`src/rtl/regfile_read_arbiter.sv`:
```
// regfile_read_arbiter
// Shares one register-file read port among four requesters. Stage 1 picks a
// round-robin winner and registers its register select. Stage 2 captures the
// mux output one cycle later and returns it tagged with the winner's ID.
//
// Handshake: req is a level request. gnt[w] pulses for one cycle per accepted
// read. A req bit still high at the edge after its gnt counts as a new request.
// rvalid pulses exactly one cycle after the matching gnt, with rid == w.
module regfile_read_arbiter #(
  parameter int N = 32
) (
  input  logic         clk,
  input  logic         reset,
  input  logic [3:0]   req,
  input  logic [19:0]  req_addr,
  input  logic         hold,
  output logic [3:0]   gnt,
  output logic [4:0]   Read_Register,
  input  logic [N-1:0] Read_Data,
  output logic [N-1:0] rdata,
  output logic         rvalid,
  output logic [1:0]   rid
);

  // Round-robin pointer: requester with highest priority this cycle.
  logic [1:0]   ptr_q, ptr_d;
  // Stage-1 registers.
  logic [3:0]   gnt_q, gnt_d;
  logic [4:0]   rreg_q, rreg_d;
  logic         s1_valid_q, s1_valid_d;
  logic [1:0]   s1_id_q, s1_id_d;
  // Stage-2 registers.
  logic [N-1:0] rdata_q, rdata_d;
  logic         rvalid_q, rvalid_d;
  logic [1:0]   rid_q, rid_d;

  // Winner search, scanning from the pointer upward (mod 4).
  logic         win_found;
  logic [1:0]   win_id;
  logic [1:0]   scan_idx;

  // Pick the first requesting index in the order p, p+1, p+2, p+3.
  always_comb begin
    win_found = 1'b0;
    win_id    = ptr_q;
    scan_idx  = ptr_q;
    for (int k = 0; k < 4; k++) begin
      scan_idx = ptr_q + 2'(k);
      if (!win_found && req[scan_idx]) begin
        win_found = 1'b1;
        win_id    = scan_idx;
      end
    end
  end

  // Next-state for both pipeline stages and the pointer.
  always_comb begin
    ptr_d      = ptr_q;
    gnt_d      = 4'b0000;
    rreg_d     = rreg_q;
    s1_valid_d = 1'b0;
    s1_id_d    = s1_id_q;
    rdata_d    = rdata_q;
    rvalid_d   = 1'b0;
    rid_d      = rid_q;

    if (!hold && win_found) begin
      ptr_d      = win_id + 2'd1;
      gnt_d      = 4'b0001 << win_id;
      rreg_d     = req_addr[5*win_id +: 5];
      s1_valid_d = 1'b1;
      s1_id_d    = win_id;
    end

    // Stage 2 is never stalled by hold: an issued grant always completes.
    if (s1_valid_q) begin
      rdata_d  = Read_Data;
      rid_d    = s1_id_q;
      rvalid_d = 1'b1;
    end
  end

  // State registers; reset discards any in-flight transaction.
  always_ff @(posedge clk or negedge reset) begin
    if (!reset) begin
      ptr_q      <= 2'd0;
      gnt_q      <= 4'b0000;
      rreg_q     <= 5'd0;
      s1_valid_q <= 1'b0;
      s1_id_q    <= 2'd0;
      rdata_q    <= '0;
      rvalid_q   <= 1'b0;
      rid_q      <= 2'd0;
    end else begin
      ptr_q      <= ptr_d;
      gnt_q      <= gnt_d;
      rreg_q     <= rreg_d;
      s1_valid_q <= s1_valid_d;
      s1_id_q    <= s1_id_d;
      rdata_q    <= rdata_d;
      rvalid_q   <= rvalid_d;
      rid_q      <= rid_d;
    end
  end

  assign gnt           = gnt_q;
  assign Read_Register = rreg_q;
  assign rdata         = rdata_q;
  assign rvalid        = rvalid_q;
  assign rid           = rid_q;

endmodule

```
`config.mk`:
```
export PLATFORM = asap7
export DESIGN_NAME = regfile_read_arbiter
export DESIGN_NICKNAME = d
export VERILOG_FILES = /design/src/rtl/regfile_read_arbiter.sv
export SDC_FILE = /design/constraint.sdc
export NUM_CORES = 1
export LEC_CHECK = 0
export ABC_AREA = 1
export CAP_MARGIN = 10
export CORE_ASPECT_RATIO = 0.7
export CORE_UTILIZATION = 37
export CORNER = WC
export DETAILED_ROUTE_END_ITERATION = 16
export DONT_BUFFER_PORTS = 1
export PLACE_DENSITY = 0.53
export SLEW_MARGIN = 5
export SYNTH_ARGS = -nofsm -noshare
export SYNTH_HDL_FRONTEND = slang
export SYNTH_SLANG_ARGS = --single-unit
```
`constraint.sdc`:
```
# times in ps, capacitances in fF
create_clock -name clk -period 870 [get_ports clk]
set_clock_uncertainty 5 [all_clocks]
set_input_delay 261 -clock clk [delete_from_list [all_inputs] [get_ports clk]]
set_output_delay 261 -clock clk [all_outputs]
set_load 3 [all_outputs]
```
==> reports/metrics.cfg, run 1 <==
[run_status]
outcome = completed

[worst_setup_path]
cp_data_required_time_ps = 946
endpoint_kind = register
crit_type = register to register
reg2reg_slack_ps = 215
slowest_delay_ps = 104
cp-start-kind = register
path_cells = BUFx2, XNOR2x1, OAI21x1, NAND2x2, NOR3x1, AOI22x1, NOR2x1, NAND2x1, NOR2x2, NOR2x2, NAND2x2
worst_ep_arrival_time_ps = 732
cp_max_fo = 11
crit_slowest_cell = DFFASRHQNx1

[clock_tree]
htreeDepth = 2
cts_tree = done
ctsLongestPathBuffers = 2
insertion_delay_ps = 82
cts_buffers = 5
clkTransAtPathRegs_ps = 38
postCtsSetupBuffers = 0
post_cts_resize_count = 0
cts.sinks = 49
root_buffer = BUFx4
cts_hold_buf = 0

[synth]
synth_commonest_cells = INVx1, NOR2x1, DFFASRHQNx1
synth_top_area_frac = 0.451
synth.yosys.warnings = 1
synth_area_per_cell_um2 = 0.134
synthesis.area_um2 = 41.1
ys.flop_type = DFFASRHQNx1
yosysMostFrequentCell = INVx1
seq_area_frac_synth = 0.451
ys_ff_latch = 49
synthArstFlopShare = 1.00
syn_inst = 306
synthTopCellsByArea = DFFASRHQNx1, NOR2x1, OAI21x1
yosysUniqueCellTypes = 23
yosys.area.top_type = DFFASRHQNx1

[detailed_routing]
vias = 2587
via_per_inst = 6.19
first_pass_iters = 3
ant_nets = 0
post_drt_wl_per_cell_um = 1.82
routed_wl_um = 759
first_iter_violations = 53
drc = 0

[global_routing]
grt_pass1_wl_um = 1210
overflow = 0
grt_usage = 0.0605
grt_max_degree = 51
grt_pass1_vias = 2495

[finish]
diodes = 0
areaGrowthSynthToFinish_pct = 9.74
nFillCells = 568
stdcell_area_um2 = 45.2
drive_gt1_frac = 0.0847
nNetsFinal = 412

[die]
io_pins = 103
row_count = 32
initial_core_util = 0.380
die_area_um2 = 158
die_x_um = 14.6
coreArea_um2 = 108
die_h_um = 10.8

[worst_hold_path]
hp-class = register to register

[timing]
tns_ps = 0
max-slew-margin-rel = 0.277
finalSetupViolCount = 0
rsz0062_at_grt = false
hold_violations = 0
finalCritPeriodShare = 0.753
finalMaxSlewViolations = 0
worst_pin_slew_ps = 231
min_period_ps = 655
fmax_mhz = 1530

[place]
gp_congestion = 0.552
port_buffers = 0
dp_hpwl_um = 596
place_area_um2 = 44.3

[flow_run]
maxCapViolations = 0

==> final timing paths <==
kind                       cells after the start              startpoint                endpoint
min in group asynchronous                      0                   reset   rdata[11]$_DFFE_PN0P_
max reg2reg                                   11    ptr_q[0]$_DFFE_PN0P_    ptr_q[1]$_DFFE_PN0P_
min                                            1  s1_id_q[0]$_DFFE_PN0P_  s1_id_q[0]$_DFFE_PN0P_
max                                           11    ptr_q[0]$_DFFE_PN0P_    ptr_q[1]$_DFFE_PN0P_
min reg2reg                                    1  s1_id_q[0]$_DFFE_PN0P_  s1_id_q[0]$_DFFE_PN0P_
max in group asynchronous                      0                   reset   rdata[24]$_DFFE_PN0P_
==> area by class of cell <==
type | count | area, µm² | share of cell area
timing repair buffer | 4 | 0.292 | 0.00646
clock buffer | 7 | 0.758 | 0.0168
sequential | 49 | 18.6 | 0.411
clock inverter | 1 | 0.0729 | 0.00161
inverter | 61 | 2.73 | 0.0604
tap | 64 | 1.87 | 0.0413
multi-input combinational | 183 | 18.7 | 0.415
tie | 49 | 2.14 | 0.0475
==> sequential cells by signal (all words and copies together), names as in the netlist <==
| name | cells |
|---|---|
| s1_id_q | 2 |
| ptr_q | 2 |
| rdata | 32 |
| Read_Register | 5 |
| rid | 2 |
| s1_valid_q | 1 |
| rvalid | 1 |
| gnt | 4 |
==> cells by family after synthesis <==
group / Yosys count / synth area share
xor gates and xnor gates: 2 / 0.00815
DFF: 49 / 0.451
AOI/OAI and AO/OA: 77 / 0.193
buffers and inverters: 73 / 0.0925
other: 1 / 0.00106
and+or+nand+nor: 104 / 0.254
==> routing by layer <==
metal | vias to the layer above | routed length (µm) | track usage
M7 | - | 0 | 0
M3 | 154 | 320 | 0.106
M5 | 2 | 47 | 0.0209
M2 | 1378 | 305 | 0.136
M4 | 75 | 86 | 0.0361
M6 | 0 | 0 | 0
M1 | 978 | - | -
==> layout by cell type (no fill, tap or decap), types with 9 or more instances in the layout <==
master	instances
NAND2x1	26
AOI21x1	9
DFFASRHQNx1	49
NOR2x1	53
INVx1	58
AO21x1	36
OAI21x1	29
NAND3x1	10
TIEHIx1	49
==> per-stage QoR <==
stage / hold slack, ps / instances / worst slack (ps) / util
after floorplan: 77.0 / 354 / 217 / -
after global placement: 85.0 / 410 / 150 / 0.409
after detailed placement: 81.9 / 410 / 145 / 0.409
after CTS: 82.5 / 418 / 212 / 0.417
after global routing: 86.6 / 418 / 183 / 0.417
final: 81.0 / 418 / 215 / 0.417
==> critical path, delay by kind of cell (launching register included) <==
family / cells / cell delay, ps
xor gates and xnor gates: 1 / 66
and+or+nand+nor: 7 / 273
AOI/OAI and AO/OA: 2 / 137
buffers and inverters: 1 / 66
DFF: 1 / 104
Power of run 1 is left out: the tool's default activity adds up to more than one toggle a clock period on the data nets, which glitch-free logic cannot reach.
==> inputs of run 2 (changes only) <==
--- a/config.mk
+++ b/config.mk
@@ -12,7 +12,7 @@
 export CORNER = WC
 export DETAILED_ROUTE_END_ITERATION = 16
 export DONT_BUFFER_PORTS = 1
-export PLACE_DENSITY = 0.53
+export PLACE_DENSITY = 0.54
 export SLEW_MARGIN = 5
 export SYNTH_ARGS = -nofsm -noshare
 export SYNTH_HDL_FRONTEND = slang
==> constraint.sdc (replaced) <==
# times in ps, capacitances in fF
create_clock -name clk -period 570 [get_ports clk]
set_clock_uncertainty 5 [all_clocks]
set_input_delay 171 -clock clk [delete_from_list [all_inputs] [get_ports clk]]
set_output_delay 171 -clock clk [all_outputs]
set_load 3 [all_outputs]
==> run 2 against run 1 <==
  * Sequential cell count did not move
  * Core utilization is 2.0 points higher
  * Global-route usage is 0.10 points higher
  * Setup slack worse by 200 ps
  * Largest cell class unchanged
  * Non-clock buffer count increased by 22
  * Wire length is 3.3% higher
  * Critical path type unchanged
  * Critical path depth unchanged
  * Count of clock-buffer cells in the layout is 1 lower
  * Maximum frequency up 19%
==> reports/metrics.cfg, run 2 (synthesis results as in run 1) <==
[worst_setup_path]
cp_max_fo = 8  ; -3
cp-start-kind = register
cp_data_required_time_ps = 620  ; -326 ps
crit_type = register to register
worst_ep_arrival_time_ps = 603  ; -128 ps
endpoint_kind = register

[clock_tree]
root_buffer = BUFx4
cts_hold_buf = 0  ; unchanged
htreeDepth = 2  ; unchanged
insertion_delay_ps = 82  ; about the same
cts.sinks = 49  ; unchanged
clkTransAtPathRegs_ps = 44  ; +6 ps
cts_tree = done
cts_buffers = 5  ; unchanged
ctsLongestPathBuffers = 2  ; unchanged

[finish]
drive_gt1_frac = 0.144  ; +0.0589
finish.utilization = 0.437  ; +0.0202
areaGrowthSynthToFinish_pct = 15.1
nNetsFinal = 434  ; +5.3%
multi_input_comb_area_um2 = 18.8  ; +0.62%
diodes = 0  ; unchanged
nFillCells = 576  ; +1.4%
layout_common_cells = INVx1, NOR2x1, DFFASRHQNx1, TIEHIx1, AO21x1
seq_area_um2 = 18.6  ; unchanged
largest_reg_flops = 32  ; unchanged
layout_commonest_cell = INVx1
stdcell_area_um2 = 47.3  ; +4.8%

[run_status]
outcome = completed

[timing]
finalMaxSlewViolations = 0  ; unchanged
finalCritPeriodShare = 0.970  ; +0.216
holdWs_ps = 38.7  ; -42.2 ps
worst_pin_slew_ps = 141  ; -90.8 ps
tns_ps = 0  ; unchanged
fmax_mhz = 1810  ; +19%
hold_violations = 0  ; unchanged
max-slew-margin-rel = 0.561  ; +0.284
finalSetupViolCount = 0  ; unchanged
min_period_ps = 553  ; -103 ps
rsz0062_at_grt = true

[detailed_routing]
dr_wl_m4_um = 88  ; +2.3%
ant_nets = 0  ; unchanged
routed_wl_um = 784  ; +3.3%
first_pass_iters = 2  ; -1
dr_wl_m3_um = 326  ; +1.9%
vias = 2631  ; +1.7%
m2_length_um = 313  ; +2.6%
first_iter_violations = 46  ; -13%
post_drt_wl_per_cell_um = 1.78  ; -1.9%
drc = 0  ; unchanged
via_per_inst = 5.98  ; -3.4%

[place]
place_area_um2 = 45.5  ; +2.8%
dp_hpwl_um = 612  ; +2.7%
gp_congestion = 0.528  ; -4.3%
port_buffers = 0  ; unchanged

[global_routing]
grt_use_m3 = 0.102  ; -0.00365
grt.busiest_layer = M2
grt_use_m2 = 0.144  ; +0.00765
grt_max_degree = 50  ; -2.0%
grt_pass1_wl_um = 1220  ; +0.83%
grt_usage = 0.0615  ; +0.000997
grt_pass1_vias = 2582  ; +3.5%
m4_usage = 0.0336  ; -0.00252
overflow = 0  ; unchanged

[die]
die_area_um2 = 158  ; unchanged
initial_core_util = 0.380  ; unchanged
die_h_um = 10.8  ; unchanged
die_x_um = 14.6  ; unchanged
coreArea_um2 = 108  ; unchanged
row_count = 32  ; unchanged
io_pins = 103  ; unchanged

[worst_hold_path]
hp-class = input port to asynchronous set/reset pin

[flow_run]
maxCapViolations = 0  ; unchanged

==> run 2: changes by cell type in the layout (fill, tap and decap cells not counted) <==
| cell | before | now |
|---|---|---|
| BUFx2 | 5 | 18 |
| BUFx6f | 0 | 6 |
| NOR2x1 | 53 | 51 |
| NOR2x2 | 3 | 5 |
| BUFx3 | 0 | 1 |
| BUFx4f | 0 | 1 |
| BUFx5 | 0 | 1 |
| BUFx8 | 1 | 0 |
| INVx5 | 0 | 1 |
==> run 2: path summary, 6_finish.rpt <==
check / to / slack [ps] / cells after the start / from
setup / recovery: Read_Register[4]$_DFFE_PN0P_ / 17 / 11 / ptr_q[0]$_DFFE_PN0P_
hold / removal: rdata[11]$_DFFE_PN0P_ / 39 / 0 / reset
setup reg to reg: Read_Register[4]$_DFFE_PN0P_ / 17 / 11 / ptr_q[0]$_DFFE_PN0P_
hold reg to reg: s1_id_q[0]$_DFFE_PN0P_ / 78 / 1 / s1_id_q[0]$_DFFE_PN0P_
max in group asynchronous: ptr_q[1]$_DFFE_PN0P_ / 484 / 0 / reset
min in group clk: rdata[13]$_DFFE_PN0P_ / 78 / 1 / Read_Data[13]
==> run 2: what timing repair did <==
action	CTS	global route
setup buffers	2	8
endpoints found under the setup margin	5	9
pin swaps	1	3
gates cloned	0	0
gates resized for setup	2	3
==> run 2: layout make-up <==
class,count,share of cell area
Tie cell,49,0.0453
Sequential cell,49,0.392
Timing Repair Buffer,26,0.0514
Clock buffer,6,0.0123
Clock inverter,2,0.00370
Multi-Input combinational cell,183,0.398
Inverter,61,0.0576
Tap cell,64,0.0394
==> run 2: layer usage <==
layer / share of wire / vias up
M5: 0.070 / 0
M2: 0.40 / 1392
M6: 0 / 0
M3: 0.42 / 150
M7: 0 / -
M4: 0.11 / 68
M1: - / 1021
==> run 2: worst max-delay path: stages, from the launching register on <==
cell         delay [ps]
DFFASRHQNx1         112
BUFx6f               44
XOR2x2               62
OAI21x1              27
NAND2x2              37
NOR2x2               33
NAND3x2              52
INVx1                25
OAI21x1              41
BUFx6f               44
OAI21x1              21
AOI21x1              18
==> run 2: stage by stage <==
stage	setup slack, ps	std cells
6_report	17.2	440
5_1_grt	-6.03	440
4_1_cts	7.67	432
3_5_place_dp	-16.2	422
3_3_place_gp	-11.8	422
2_1_floorplan	6.91	354
Power of run 2 is left out for the same reason.
==> inputs of run 3 (changes only) <==
--- a/config.mk
+++ b/config.mk
@@ -12,7 +12,8 @@
 export CORNER = WC
 export DETAILED_ROUTE_END_ITERATION = 16
 export DONT_BUFFER_PORTS = 1
-export PLACE_DENSITY = 0.54
+export PLACE_DENSITY = 0.53
+export SKIP_CTS_REPAIR_TIMING = 1
 export SLEW_MARGIN = 5
 export SYNTH_ARGS = -nofsm -noshare
 export SYNTH_HDL_FRONTEND = slang
==> constraint.sdc (replaced) <==
# times in ps, capacitances in fF
create_clock -name clk -period 686 [get_ports clk]
set_clock_uncertainty 5 [all_clocks]
set_input_delay 205.8 -clock clk [delete_from_list [all_inputs] [get_ports clk]]
set_output_delay 205.8 -clock clk [all_outputs]
set_load 3 [all_outputs]
==> run 3 against run 2 <==
  * Die area did not move
  * Sequential cell count stayed put
  * Count of clock-buffer cells in the layout unchanged
  * Via count is 1.2% lower
  * Setup slack gained 35 ps
  * First-iteration DRC count grew 15%
  * Critical path depth rose by 1
  * Critical endpoint is now ptr_q[1]$_DFFE_PN0P_
==> reports/metrics.cfg, run 3 (synthesis results as in run 1) <==
[finish]
diodes = 0  ; unchanged
layout_commonest_cell = INVx1
largest_reg_flops = 32  ; unchanged
layout_common_cells = INVx1, NOR2x1, DFFASRHQNx1, TIEHIx1, AO21x1
areaGrowthSynthToFinish_pct = 10.3
drive_gt1_frac = 0.0924  ; -0.0512
seq_area_um2 = 18.6  ; unchanged
nNetsFinal = 416  ; -4.1%
nFillCells = 575  ; -0.17%
multi_input_comb_area_um2 = 18.7  ; -0.62%

[die]
die_x_um = 14.6  ; unchanged
die_area_um2 = 158  ; unchanged
row_count = 32  ; unchanged
die_h_um = 10.8  ; unchanged
io_pins = 103  ; unchanged
initial_core_util = 0.380  ; unchanged
coreArea_um2 = 108  ; unchanged

[timing]
fin_ws_ps = 52.0  ; +34.8 ps
fmax_mhz = 1580  ; -13%
min_period_ps = 634  ; +81.2 ps
hold_violations = 0  ; unchanged
worst_pin_slew_ps = 274  ; +133 ps
tns_ps = 0  ; unchanged
finalMaxSlewViolations = 0  ; unchanged
finalSetupViolCount = 0  ; unchanged
max-slew-margin-rel = 0.145  ; -0.416
finalCritPeriodShare = 0.924  ; -0.0455
rsz0062_at_grt = false

[worst_setup_path]
cp-start-kind = register
r2r-end = ptr_q[1]$_DFFE_PN0P_
path_cells = BUFx2, XOR2x2, OAI21x1, NAND2x1, INVx1, NAND3x2, NOR2x1, INVx2, OAI21x1, NOR2x2, NOR2x2, NAND2x2
cp_data_required_time_ps = 737  ; +117 ps
cp_max_fo = 9  ; +1
slowest_delay_ps = 115  ; +3 ps
r2r_start = ptr_q[0]$_DFFE_PN0P_
worst_ep_arrival_time_ps = 685  ; +82 ps
r2r_cells = 12  ; +1
path_delay_family = simple AND/OR/NAND/NOR gates
crit_type = register to register
endpoint_kind = register
reg2reg_slack_ps = 52  ; +35 ps
crit_buf_inv = 3  ; unchanged
crit_slowest_cell = DFFASRHQNx1

[global_routing]
overflow = 0  ; unchanged
grt_pass1_wl_um = 1180  ; -3.2%
grt_max_degree = 58  ; +16%
grt_usage = 0.0595  ; -0.00199
grt_pass1_vias = 2475  ; -4.1%

[clock_tree]
cts_tree = done
htreeDepth = 2  ; unchanged
insertion_delay_ps = 83  ; about the same
cts_buffers = 5  ; unchanged
root_buffer = BUFx4
ctsLongestPathBuffers = 2  ; unchanged
clkTransAtPathRegs_ps = 40  ; -4 ps
cts.sinks = 49  ; unchanged

[worst_hold_path]
hp-class = input port to asynchronous set/reset pin

[place]
port_buffers = 0  ; unchanged
gp_congestion = 0.554  ; +4.9%
pre_cts_ws_ps = 47.2  ; +63.4 ps
dp_hpwl_um = 592  ; -3.3%

[detailed_routing]
first_iter_violations = 53  ; +15%
vias = 2599  ; -1.2%
routed_wl_um = 761  ; -2.9%
drc = 0  ; unchanged
post_drt_wl_per_cell_um = 1.81  ; +1.4%
via_per_inst = 6.17  ; +3.2%
ant_nets = 0  ; unchanged
first_pass_iters = 2  ; unchanged

[flow_run]
maxCapViolations = 0  ; unchanged

[run_status]
outcome = completed

[run 3: routing by layer]
metal	share of wire	global-route usage	up-vias	routed length [µm]
M7	0	0	-	0
M6	0	0	0	0
M5	0.075	0.0244	2	57
M4	0.12	0.0351	73	88
M3	0.40	0.0969	159	302
M2	0.41	0.139	1380	313
M1	-	-	985	-
[run 3: stage by stage]
step,hold slack [ps],util,instances,instance area (µm²)
after global routing,70.1,0.419,421,45.4
after global placement,85.2,0.412,414,44.6
after detailed placement,84.4,0.412,414,44.6
final,76.6,0.419,421,45.4
after floorplan,77.0,-,354,43.2
after CTS,74.6,0.419,421,45.4
[run 3: cell type report]
type                            count  area share
Inverter                           61      0.0601
Multi-Input combinational cell    183       0.412
Timing Repair Buffer                8      0.0128
Tie cell                           49      0.0472
Clock inverter                      1     0.00193
Tap cell                           64      0.0411
Clock buffer                        6      0.0151
Sequential cell                    49       0.409
[run 3: how the worst max path moves through the flow]
| stage | slack (ps) | end | depth (start not counted) | start |
|---|---|---|---|---|
| floorplan | 88 | ptr_q[1]$_DFFE_PN0P_ | 12 | req[1] |
| global placement | 44 | ptr_q[1]$_DFFE_PN0P_ | 12 | req[3] |
| detailed placement | 47 | ptr_q[1]$_DFFE_PN0P_ | 12 | req[3] |
| CTS | 46 | ptr_q[1]$_DFFE_PN0P_ | 12 | ptr_q[0]$_DFFE_PN0P_ |
| global route | 24 | ptr_q[1]$_DFFE_PN0P_ | 12 | ptr_q[0]$_DFFE_PN0P_ |
| finish | 52 | ptr_q[1]$_DFFE_PN0P_ | 12 | ptr_q[0]$_DFFE_PN0P_ |
Power of run 3 is left out for the same reason.
